[config.mk]
export PLATFORM = asap7
export DESIGN_NAME = clk_gen_ctrl
export DESIGN_NICKNAME = d
export VERILOG_FILES = /design/src/rtl/clk_gen_ctrl.sv
export SDC_FILE = /design/constraint.sdc
export NUM_CORES = 1
export LEC_CHECK = 0
export ABC_AREA = 1
export BUFFER_PORTS_ARGS = -buffer_cell BUFx2_ASAP7_75t_R
export CAP_MARGIN = 40
export CORE_ASPECT_RATIO = 1.2
export CORE_UTILIZATION = 30
export CORNER = TC
export CTS_CLUSTER_DIAMETER = 40
export DETAILED_ROUTE_END_ITERATION = 6
export HOLD_SLACK_MARGIN = 12.0
export PLACE_DENSITY = 0.56
export SYNTH_ARGS = -nofsm -noshare
export SYNTH_HDL_FRONTEND = slang
export SYNTH_SLANG_ARGS = --single-unit
[constraint.sdc]
# times in ps, capacitances in fF
create_clock -name fsys -period 461 [get_ports fsys]
set_input_delay 46.1 -clock fsys [delete_from_list [all_inputs] [get_ports fsys]]
set_output_delay 46.1 -clock fsys [all_outputs]
set_load 5 [all_outputs]
[src/rtl/clk_gen_ctrl.sv]
// ---------------------------------------------------------------------------
// clk_gen_ctrl
//   Run/pause and rate controller for the clock_gen divider of the 0-99
//   counter. It owns clock_gen's clear and bit-select. Every select change
//   is made while the divider is held clear, so the change cannot glitch.
//   The selected divider bit is turned into a one-cycle tick enable for the
//   BCD counter stage.
//
// Ports
//   fsys         in   system clock, all logic on posedge
//   rst_n        in   synchronous reset, active-low
//   run          in   level: 1 = count, 0 = pause
//   rate_up      in   1-cycle pulse: faster (select - 1)
//   rate_dn      in   1-cycle pulse: slower (select + 1)
//   clk_gen_out  in   selected divider bit from clock_gen
//   clk_gen_rst  out  active-high clear to clock_gen (registered)
//   clk_gen_sc   out  bit select to clock_gen (registered)
//   tick         out  1-cycle count enable (registered)
//   busy         out  high while in RESYNC
//   running      out  high in RUN or RESYNC
//   dbg_state_o  out  current FSM state (PAUSE=0, RUN=1, RESYNC=2)
//
// Handshake: there is no valid/ready pair. rate_up and rate_dn are
// fire-and-forget single-cycle pulses. A pulse that cannot be applied in
// the cycle it arrives is dropped, not queued.
// ---------------------------------------------------------------------------
module clk_gen_ctrl #(
  parameter int SIZE       = 32,
  parameter int SC_MIN     = 20,
  parameter int SC_MAX     = 31,
  parameter int SC_DEFAULT = 26
) (
  input  logic                    fsys,
  input  logic                    rst_n,
  input  logic                    run,
  input  logic                    rate_up,
  input  logic                    rate_dn,
  input  logic                    clk_gen_out,
  output logic                    clk_gen_rst,
  output logic [$clog2(SIZE)-1:0] clk_gen_sc,
  output logic                    tick,
  output logic                    busy,
  output logic                    running,
  output logic [1:0]              dbg_state_o
);

  localparam int SCW = $clog2(SIZE);
  localparam logic [SCW-1:0] SC_MIN_W = SCW'(SC_MIN);
  localparam logic [SCW-1:0] SC_MAX_W = SCW'(SC_MAX);
  localparam logic [SCW-1:0] SC_DEF_W = SCW'(SC_DEFAULT);

  typedef enum logic [1:0] {
    PAUSE  = 2'd0,
    RUN    = 2'd1,
    RESYNC = 2'd2
  } state_e;

  state_e           state_q, state_d;
  logic [SCW-1:0]   sc_q, sc_d;
  logic             gen_rst_q, gen_rst_d;
  logic             tick_q, tick_d;
  logic             prev_q, prev_d;

  // A rate request is only actionable when exactly one button fired and the
  // select is not already at the limit in that direction.
  logic             up_ok;
  logic             dn_ok;
  logic             sc_can_step;
  logic [SCW-1:0]   sc_step;

  assign up_ok       = rate_up & ~rate_dn & (sc_q > SC_MIN_W);
  assign dn_ok       = rate_dn & ~rate_up & (sc_q < SC_MAX_W);
  assign sc_can_step = up_ok | dn_ok;
  assign sc_step     = up_ok ? (sc_q - SCW'(1)) : (sc_q + SCW'(1));

  // -------------------------------------------------------------------------
  // State register and registered outputs
  // -------------------------------------------------------------------------
  always_ff @(posedge fsys) begin
    if (!rst_n) begin
      state_q   <= PAUSE;
      sc_q      <= SC_DEF_W;
      gen_rst_q <= 1'b1;
      tick_q    <= 1'b0;
      prev_q    <= 1'b0;
    end else begin
      state_q   <= state_d;
      sc_q      <= sc_d;
      gen_rst_q <= gen_rst_d;
      tick_q    <= tick_d;
      prev_q    <= prev_d;
    end
  end

  // -------------------------------------------------------------------------
  // Next-state logic
  // -------------------------------------------------------------------------
  always_comb begin
    state_d = state_q;
    sc_d    = sc_q;
    case (state_q)
      PAUSE: begin
        // If a rate step and run arrive in the same cycle, the step is
        // applied and we stay paused one more cycle. That way the select
        // never moves on the edge where the divider clear is released.
        // run is a level, so RUN follows on the next cycle.
        if (sc_can_step) begin
          sc_d = sc_step;
        end else if (run) begin
          state_d = RUN;
        end
      end
      RUN: begin
        if (!run) begin
          state_d = PAUSE;
        end else if (sc_can_step) begin
          sc_d    = sc_step;
          state_d = RESYNC;
        end
      end
      RESYNC: begin
        state_d = run ? RUN : PAUSE;
      end
      default: begin
        state_d = PAUSE;
      end
    endcase
  end

  // -------------------------------------------------------------------------
  // Output logic
  // -------------------------------------------------------------------------
  always_comb begin
    busy      = (state_q == RESYNC);
    running   = (state_q != PAUSE);
    // The clear is low only in RUN. Deriving it from state_d makes it rise
    // on the same edge the select changes, and fall one edge after the
    // last change.
    gen_rst_d = (state_d != RUN);
    prev_d    = prev_q;
    if (gen_rst_q) begin
      prev_d = 1'b0;
    end else if (state_q == RUN) begin
      prev_d = clk_gen_out;
    end
    tick_d = (state_q == RUN) & clk_gen_out & ~prev_q & ~gen_rst_q;
  end

  assign clk_gen_rst = gen_rst_q;
  assign clk_gen_sc  = sc_q;
  assign tick        = tick_q;
  assign dbg_state_o = state_q;

endmodule

==> results of run 1 <==
-- per-layer routing --
metal  track usage [%]  wire length [um]
M2                7.52                59
M3                7.67                85
M4                2.08                15
M5                1.63                 3
M6                   0                 0
M7                   0                 0
-- through the flow --
step	setup WS [ps]	hold WS (ps)	std cells	instance area (um^2)
after floorplan	122	52.9	81	9.68
after global placement	108	66.1	140	12.1
after detailed placement	108	66.4	140	12.1
after CTS	109	26.2	144	12.4
after global routing	93.3	26.4	144	12.4
final	111	27.2	144	12.4
-- logic make-up after synthesis --
family	synth area share, %
flops	30.1
compound gates	20.6
simple gates	35.4
buf+inv	9.64
fa+ha+maj	4.22
-- power by group --
group          leakage (uW)  switching (uW)  internal (uW)
clock              0.000341            9.00           10.6
combinational       0.00673            18.1           9.31
sequential          0.00221            3.18           28.4
total               0.00928            30.3           48.3
-- worst max path at each step --
stage          cells past startpoint             to  slack, ps           from
2_1_floorplan                     12  clk_gen_sc[3]        122  clk_gen_sc[4]
3_3_place_gp                      12  clk_gen_sc[3]        108  clk_gen_sc[3]
3_5_place_dp                      12  clk_gen_sc[3]        108  clk_gen_sc[4]
4_1_cts                           12  clk_gen_sc[3]        109  clk_gen_sc[4]
5_1_grt                           12  clk_gen_sc[3]         93  clk_gen_sc[4]
6_report                          12  clk_gen_sc[3]        111  clk_gen_sc[4]
-- final cells by class --
cell class | instances | area, um^2
well taps | 44 | 1.28
repair buffers | 16 | 1.17
multi-input cells | 52 | 5.83
inverters | 18 | 0.860
clock buffers | 4 | 0.335
flip-flops and latches | 10 | 2.92
fillers | 174 | 18.1
-- worst reg2reg max path, stage delays in order, from the launching register on --
cell	delay, ps
DFFHQNx1	77
NOR2x2	26
AOI21x1	29
NOR2x2	27
FAx1	32
INVx1	19
FAx1	34
INVx1	18
AOI21x1	17
NOR2x1	19
NAND2x1	16
AOI21x1	13
NAND2x1	12
-- sequential cells by signal, indices dropped and copies added, names as in the netlist --
signal / flops
dbg_state_o: 2
tick: 1
prev_q: 1
clk_gen_sc: 5
clk_gen_rst: 1
-- cells in the mapped netlist, types with 2 or more instances --
cell type  count  area share, %
DFFHQNx1      10             30
AND3x1         2            1.8
OAI21x1        5            6.0
FAx1           2            4.2
AND2x2         2            1.8
AOI21x1        8            9.6
NOR2x2         2            3.0
NAND3x1        3            5.0
NOR3x1         2            3.3
AO21x1         3            2.7
NOR2x1         7            6.3
NAND2x1       11            9.9
INVx2          5            3.0
INVx1         13            5.9
==> flow_metrics.py, run 1 <==
metrics = {
    "sta": {
        "tns_ps": 0,
        "clock.fmax_mhz": 2850,
        "hold_viol": 0,
        "rsz0062_at_grt": "no",
        "worst_pin_slew_ps": 60.6,
        "finalSetupViolCount": 0,
        "relSlewSlack_pct": 81.1,
        "fin_crit_sh_pct": 76.0,
        "slew_violations": 0,
        "period_minus_slack_ps": 350,
        "skew_ps": 2.15,
    },
    "detailed_routing": {
        "wirelength_um": 163,
        "first_pass_iters": 2,
        "drt-wirelength-per-cell_um": 1.13,
        "drtIter0Drc": 7,
        "drc_errors": 0,
        "antenna_left": 0,
        "num_vias": 691,
        "vias_per_cell": 4.80,
    },
    "placement": {
        "gp_congestion": 0.496,
        "hpwl_um": 143,
        "io_buffers": 16,
    },
    "final_layout": {
        "final_cell_mix": "BUFx2 (19), INVx1 (13), NAND2x1 (11), DFFHQNx1 (10), AOI21x1 (8)",
        "layout_commonest_cell": "BUFx2",
        "nNetsFinal": 109,
        "drive_gt1_share_pct": 32.0,
        "utilization_pct": 40.7,
        "diodes": 0,
        "area_growth_pct": 28.0,
    },
    "clocking": {
        "cts_tree": "done",
        "cts_max_path_buffers": 2,
        "cts-root-buf": "BUFx2",
        "cts.sinks": 10,
        "clkTransAtPathRegs_ps": 20,
        "cts_resized": 0,
        "cts_setup_buffers": 0,
        "ctsHoldBuffers": 0,
        "clock_latency_ps": 39,
        "cts_buffers": 3,
        "cts-htree-levels": 1,
    },
    "die": {
        "core-area_um2": 30.5,
        "rows": 22,
        "die_area_um2": 59.1,
        "start_util_pct": 31.8,
        "die_h_um": 8.22,
        "ioPinCount": 17,
        "die_w_um": 7.19,
    },
    "critical_path": {
        "critPathBufInv": 2,
        "cp_data_arrival_time_ps": 378,
        "path_max_fanout": 4,
        "ff2ff_setup_slack_ps": 111,
        "crit_top_cell": "AOI21x1",
        "r2r_end": "clk_gen_sc[3]",
        "critical_path_required_ps": 488,
        "start_kind": "flop",
        "crit_slowest_cell": "DFFHQNx1",
        "max_stage_delay_ps": 77,
        "worstPathCellList": "NOR2x2, AOI21x1, NOR2x2, FAx1, INVx1, FAx1, INVx1, AOI21x1, NOR2x1, NAND2x1, AOI21x1, NAND2x1",
        "path_class": "flop to flop",
        "end_kind": "flop",
        "timing.rr.start": "clk_gen_sc[4]",
        "crit_family": "simple AND/OR/NAND/NOR gates",
        "rr_worst_depth": 12,
    },
    "global_routing": {
        "grt_use_total_pct": 3.86,
        "grt_overflow": 0,
        "grt_pass1_vias": 735,
        "grt_max_degree": 7,
        "grt_first_pass_wirelength_um": 295,
    },
    "power": {
        "p_per_area_mw_per_mm2": 6350,
        "leakage_uw": 0.00928,
        "irDropWorstVdd_v": 0.00225,
        "total_power_uw": 78.6,
    },
    "synth": {
        "synth_area_per_cell_um2": 0.120,
        "yosysUniqueCellTypes": 20,
        "synthFlopType": "DFFHQNx1",
        "synth_warnings": 1,
        "ys_ff_latch": 10,
        "synth_nets": 89,
        "synthArstFlopShare_pct": 0,
        "synthCells": 81,
        "syn_area_um2": 9.68,
        "ys_seq_area_share_pct": 30.1,
    },
    "min_path": {
        "min_to": "tick",
        "min_from": "clk_gen_out",
        "whs_path_depth": 2,
        "hp-class": "input port to flop",
    },
    "flow_run": {
        "cap_violations": 0,
    },
    "status": {
        "outcome": "complete, no violations",
    },
}
No activity file was read; power rests on OpenSTA's default activity.
==> run 2, diff against run 1 <==
Clock period 461 ps to 330 ps, I/O delays scaled along.
==> run 2 against run 1 <==
  * Core utilization up 3.2 points
  * Combinational power up 73%
  * Sequential cell count unchanged
  * Cell area up 7.8%
  * Routed wire length up 8.0%
  * Critical endpoint unchanged
  * Clock power up 39%
  * Largest cell class unchanged
  * Critical path type unchanged
  * Via count up 5.2%
  * Cell count up 7.6%
  * First-iteration DRC count down 43%
  * Worst hold slack worse by 13 ps
==> flow_metrics.py, run 2 (synthesized netlist as in run 1, its figures left out) <==
metrics = {
    "final_layout": {
        "drive_gt1_share_pct": 38.7,
        "diodes": 0,
        "seqCellArea_um2": 2.92,
        "multi_input_comb_area_um2": 5.83,
        "area_growth_pct": 38.0,
        "layout_commonest_cell": "BUFx2",
        "nNetsFinal": 120,
        "utilization_pct": 43.8,
        "n_fill_cell": 188,
        "largest_register_ffs": 5,
        "final_cell_mix": "BUFx2 (19), INVx1 (13), NAND2x1 (11), BUFx3 (11), DFFHQNx1 (10)",
    },
    "placement": {
        "gp_congestion": 0.495,
        "hpwl_um": 156,
        "io_buffers": 16,
    },
    "critical_path": {
        "critical_path_required_ps": 366,
        "max_stage_delay_ps": 69,
        "path_class": "flop to flop",
        "worstPathCellList": "NOR2x2, AOI21x1, NOR2x2, FAx1, INVx1, FAx1, BUFx3, NOR3x1, NOR2x1, NAND2x1, AOI21x1, NAND2x1",
        "start_kind": "flop",
        "crit_slowest_cell": "DFFHQNx1",
        "cp_data_arrival_time_ps": 347,
        "end_kind": "flop",
        "path_max_fanout": 3,
    },
    "detailed_routing": {
        "drtIter0Drc": 4,
        "num_vias": 727,
        "wirelength_um": 176,
        "first_pass_iters": 2,
        "vias_per_cell": 4.69,
        "antenna_left": 0,
        "drc_errors": 0,
        "drt-wirelength-per-cell_um": 1.14,
    },
    "die": {
        "die_h_um": 8.22,
        "core-area_um2": 30.5,
        "rows": 22,
        "start_util_pct": 31.8,
        "die_w_um": 7.19,
        "die_area_um2": 59.1,
        "ioPinCount": 17,
    },
    "clocking": {
        "cts_max_path_buffers": 2,
        "cts-htree-levels": 1,
        "cts_tree": "done",
        "clkTransAtPathRegs_ps": 20,
        "cts.sinks": 10,
        "ctsHoldBuffers": 0,
        "cts_buffers": 3,
        "cts-root-buf": "BUFx2",
        "clock_latency_ps": 39,
    },
    "flow_run": {
        "cap_violations": 0,
    },
    "power": {
        "irDropWorstVdd_v": 0.00300,
        "leakage_uw": 0.0110,
        "p_per_area_mw_per_mm2": 8740,
    },
    "global_routing": {
        "grt_use_total_pct": 4.17,
        "grt_max_degree": 7,
        "grt_overflow": 0,
        "grt_first_pass_wirelength_um": 312,
        "grt_pass1_vias": 800,
    },
    "sta": {
        "holdWs_ps": 14.6,
        "clock.fmax_mhz": 3210,
        "worst_pin_slew_ps": 59.3,
        "skew_ps": 2.61,
        "finalSetupViolCount": 0,
        "period_minus_slack_ps": 311,
        "hold_viol": 0,
        "slew_violations": 0,
        "rsz0062_at_grt": "yes",
        "relSlewSlack_pct": 81.5,
        "fin_crit_sh_pct": 94.3,
    },
    "min_path": {
        "hp-class": "input port to flop",
    },
    "status": {
        "outcome": "complete, no violations",
    },
}
-- run 2: cell types whose count changed in the layout (fill, tap and decap cells not counted) --
cell / change
BUFx3: +11
-- run 2: power by group --
part | leakage, uW | switching, uW | total [uW] | internal, uW
Combinational | 0.00840 | 29.1 | 47.5 | 18.4
Sequential | 0.00221 | 2.33 | 42.0 | 39.6
Clock | 0.000341 | 12.5 | 27.3 | 14.8
Total | 0.0110 | 43.9 | 117 | 72.9
-- run 2: final timing paths --
path / depth (start not counted) / slack, ps / from / to
max reg2reg: 12 / 19 / clk_gen_sc[4] / clk_gen_sc[3]
max: 12 / 19 / clk_gen_sc[4] / clk_gen_sc[3]
min reg2reg: 1 / 68 / prev_q / tick
min: 2 / 15 / clk_gen_out / tick
-- run 2: stage by stage --
| step | power, uW | setup TNS [ps] | instances | cell area [um^2] | worst slack (ps) |
|---|---|---|---|---|---|
| 2_1_floorplan | 77.0 | -9.00 | 81 | 9.68 | -9.00 |
| 3_3_place_gp | 89.2 | 0 | 148 | 12.8 | 18.1 |
| 3_5_place_dp | 89.4 | 0 | 148 | 12.8 | 13.6 |
| 4_1_cts | 116 | 0 | 152 | 13.1 | 16.3 |
| 5_1_grt | 121 | -1.27 | 155 | 13.4 | -1.27 |
| 6_report | 117 | 0 | 155 | 13.4 | 18.9 |
-- run 2: cell type report --
| class | count | share of cell area (%) |
|---|---|---|
| multi-input combinational | 52 | 43.7 |
| sequential | 10 | 21.8 |
| timing repair buffer | 27 | 15.9 |
| tap | 44 | 9.61 |
| inverter | 18 | 6.44 |
| clock buffer | 4 | 2.51 |
-- run 2: layer usage --
layer | up-vias | wire (um) | global-route usage, % | part of all wire (%)
M1 | 310 | - | - | -
M2 | 381 | 56 | 7.13 | 32
M3 | 30 | 95 | 8.99 | 54
M4 | 6 | 19 | 2.22 | 11
M5 | 0 | 4 | 1.91 | 2.3
M6 | 0 | 0 | 0 | 0
M7 | - | 0 | 0 | 0
-- run 2: worst max-delay path, delay by kind of cell (launching register included) --
family	cells	cell delay [ps]
simple gates	6	93
flops	1	69
fa+ha+maj	2	59
buf+inv	2	47
compound gates	2	38
-- run 2: what timing repair did --
action                     4_1_cts  5_1_grt
gates resized for setup          0        0
setup buffers                    0        3
setup endpoints to repair        0        1
==> run 3, diff against run 2 <==
--- a/config.mk
+++ b/config.mk
@@ -10,4 +10,5 @@
 export CAP_MARGIN = 40
 export CORE_ASPECT_RATIO = 1.2
+export CORE_MARGIN = 2.5
 export CORE_UTILIZATION = 30
 export CORNER = TC
==> constraint.sdc (replaced) <==
# times in ps, capacitances in fF
create_clock -name fsys -period 330 [get_ports fsys]
set_input_delay 16.5 -clock fsys [delete_from_list [all_inputs] [get_ports fsys]]
set_output_delay 16.5 -clock fsys [all_outputs]
set_load 5 [all_outputs]
==> run 3 against run 2 <==
  * Sequential share of layout area is 0.072 points higher
  * Setup slack worse by 0.073 ps
  * Cell count stayed put
  * Critical path type unchanged
==> flow_metrics.py, run 3 (synthesized netlist as in run 1, its figures left out) <==
metrics = {
    "die": {
        "die_area_um2": 114,
        "rows": 22,
        "die_h_um": 11.2,
        "ioPinCount": 17,
        "core-area_um2": 30.5,
        "die_w_um": 10.2,
        "start_util_pct": 31.8,
    },
    "placement": {
        "gp_congestion": 0.472,
        "hpwl_um": 189,
        "io_buffers": 16,
        "preCtsSetupSlack_ps": 15.2,
        "dpl-instance-area_um2": 12.8,
        "dp.cells": 148,
    },
    "sta": {
        "clock.fmax_mhz": 3210,
        "fin_ws_ps": 18.8,
        "rsz0062_at_grt": "no",
        "tns_ps": 0,
        "finalSetupViolCount": 0,
        "period_minus_slack_ps": 311,
        "holdWs_ps": 13.5,
        "worst_pin_slew_ps": 58.8,
        "slew_violations": 0,
        "fin_crit_sh_pct": 94.3,
        "relSlewSlack_pct": 81.6,
        "skew_ps": 2.15,
        "hold_viol": 0,
    },
    "detailed_routing": {
        "vias_per_cell": 4.74,
        "drtIter0Drc": 7,
        "drt-wirelength-per-cell_um": 1.33,
        "drc_errors": 0,
        "num_vias": 735,
        "antenna_left": 0,
        "wirelength_um": 206,
        "first_pass_iters": 2,
    },
    "power": {
        "switching_power_uw": 44.2,
        "irDropWorstVdd_v": 0.00358,
        "sw_frac_of_total_pct": 38.1,
        "combPwrFrac_pct": 39.8,
        "leakage_uw": 0.0108,
        "p_per_area_mw_per_mm2": 8710,
        "clock_power_share_pct": 24.0,
        "power.internal_uw": 71.8,
        "seqPwrFrac_pct": 36.1,
    },
    "final_layout": {
        "fin_area_um2": 13.3,
        "drive_gt1_share_pct": 38.7,
        "layout_commonest_cell": "BUFx2",
        "diodes": 0,
        "largest_register_ffs": 5,
        "final_cell_mix": "BUFx2 (22), INVx1 (13), NAND2x1 (11), DFFHQNx1 (10)",
        "finalNonFillerCells": 155,
        "area_growth_pct": 37.5,
        "nNetsFinal": 120,
    },
    "global_routing": {
        "grt_use_total_pct": 2.44,
        "grt_first_pass_wirelength_um": 339,
        "grt_pass1_vias": 763,
        "grt_overflow": 0,
        "grt_max_degree": 7,
    },
    "clocking": {
        "cts_max_path_buffers": 2,
        "cts.sinks": 10,
        "clock_latency_ps": 40,
        "ctsHoldBuffers": 3,
        "cts_resized": 0,
        "cts-root-buf": "BUFx2",
        "cts_tree": "done",
        "cts-htree-levels": 1,
        "clkTransAtPathRegs_ps": 21,
        "cts_setup_buffers": 0,
        "cts_buffers": 3,
    },
    "critical_path": {
        "critical_path_required_ps": 358,
        "path_max_fanout": 3,
        "path_class": "flop to flop",
        "cp_data_arrival_time_ps": 339,
        "start_kind": "flop",
        "end_kind": "flop",
    },
    "status": {
        "outcome": "complete, no violations",
    },
    "min_path": {
        "hp-class": "input port to flop",
    },
    "flow_run": {
        "cap_violations": 0,
    },
}
==> run 3: changes by cell type in the layout (fill, tap and decap cells not counted) <==
| cell | previous run | this run |
|---|---|---|
| BUFx2 | 19 | 22 |
| BUFx3 | 11 | 8 |
==> run 3: worst paths after layout <==
kind / from / end / slack, ps / cells after the start
max: clk_gen_sc[4] / clk_gen_sc[3] / 19 / 12
min: run / dbg_state_o[1] / 13 / 3
max reg2reg: clk_gen_sc[4] / clk_gen_sc[3] / 19 / 12
min reg2reg: clk_gen_rst / prev_q / 79 / 1
==> run 3: layout make-up <==
cell class | instances | area, um^2
Clock buffer | 4 | 0.335
Fill cell | 190 | 17.2
Inverter | 18 | 0.860
Multi-Input combinational cell | 52 | 5.83
Sequential cell | 10 | 2.92
Tap cell | 44 | 1.28
Timing Repair Buffer | 27 | 2.08
==> run 3: routing by layer <==
| layer | GRT usage [%] | share of wire (%) | wire length (um) | up-vias |
|---|---|---|---|---|
| M1 | - | - | - | 310 |
| M2 | 3.95 | 32 | 66 | 382 |
| M3 | 4.78 | 49 | 100 | 30 |
| M4 | 2.05 | 14 | 29 | 13 |
| M5 | 1.26 | 4.9 | 10 | 0 |
| M6 | 0 | 0 | 0 | 0 |
| M7 | 0 | 0 | 0 | - |
==> run 3: metrics by stage <==
stage | total power [uW] | util (%)
CTS | 117 | 43.7
floorplan | 77.0 | -
global route | 121 | 43.7
finish | 116 | 43.7
global placement | 89.6 | 41.9
detailed placement | 89.9 | 41.9
==> run 3: critical path, stage by stage, from the launching register on <==
cell and delay [ps]:
DFFHQNx1 70, NOR2x1 18, AOI21x1 25, NOR2x2 18
FAx1 27, INVx1 19, FAx1 29, INVx1 17
AOI21x1 16, NOR2x1 19, NAND2x1 16, AOI21x1 13
NAND2x1 12
==> run 3: power by group through the flow <==
stage | Combinational [uW] | Clock, uW | Sequential [uW]
2_1_floorplan | 32.1 | 0 | 44.9
3_3_place_gp | 46.3 | 0 | 43.3
3_5_place_dp | 46.5 | 0 | 43.3
4_1_cts | 47.1 | 28.3 | 41.9
5_1_grt | 48.9 | 30.2 | 42.0
6_report | 46.2 | 27.9 | 41.9
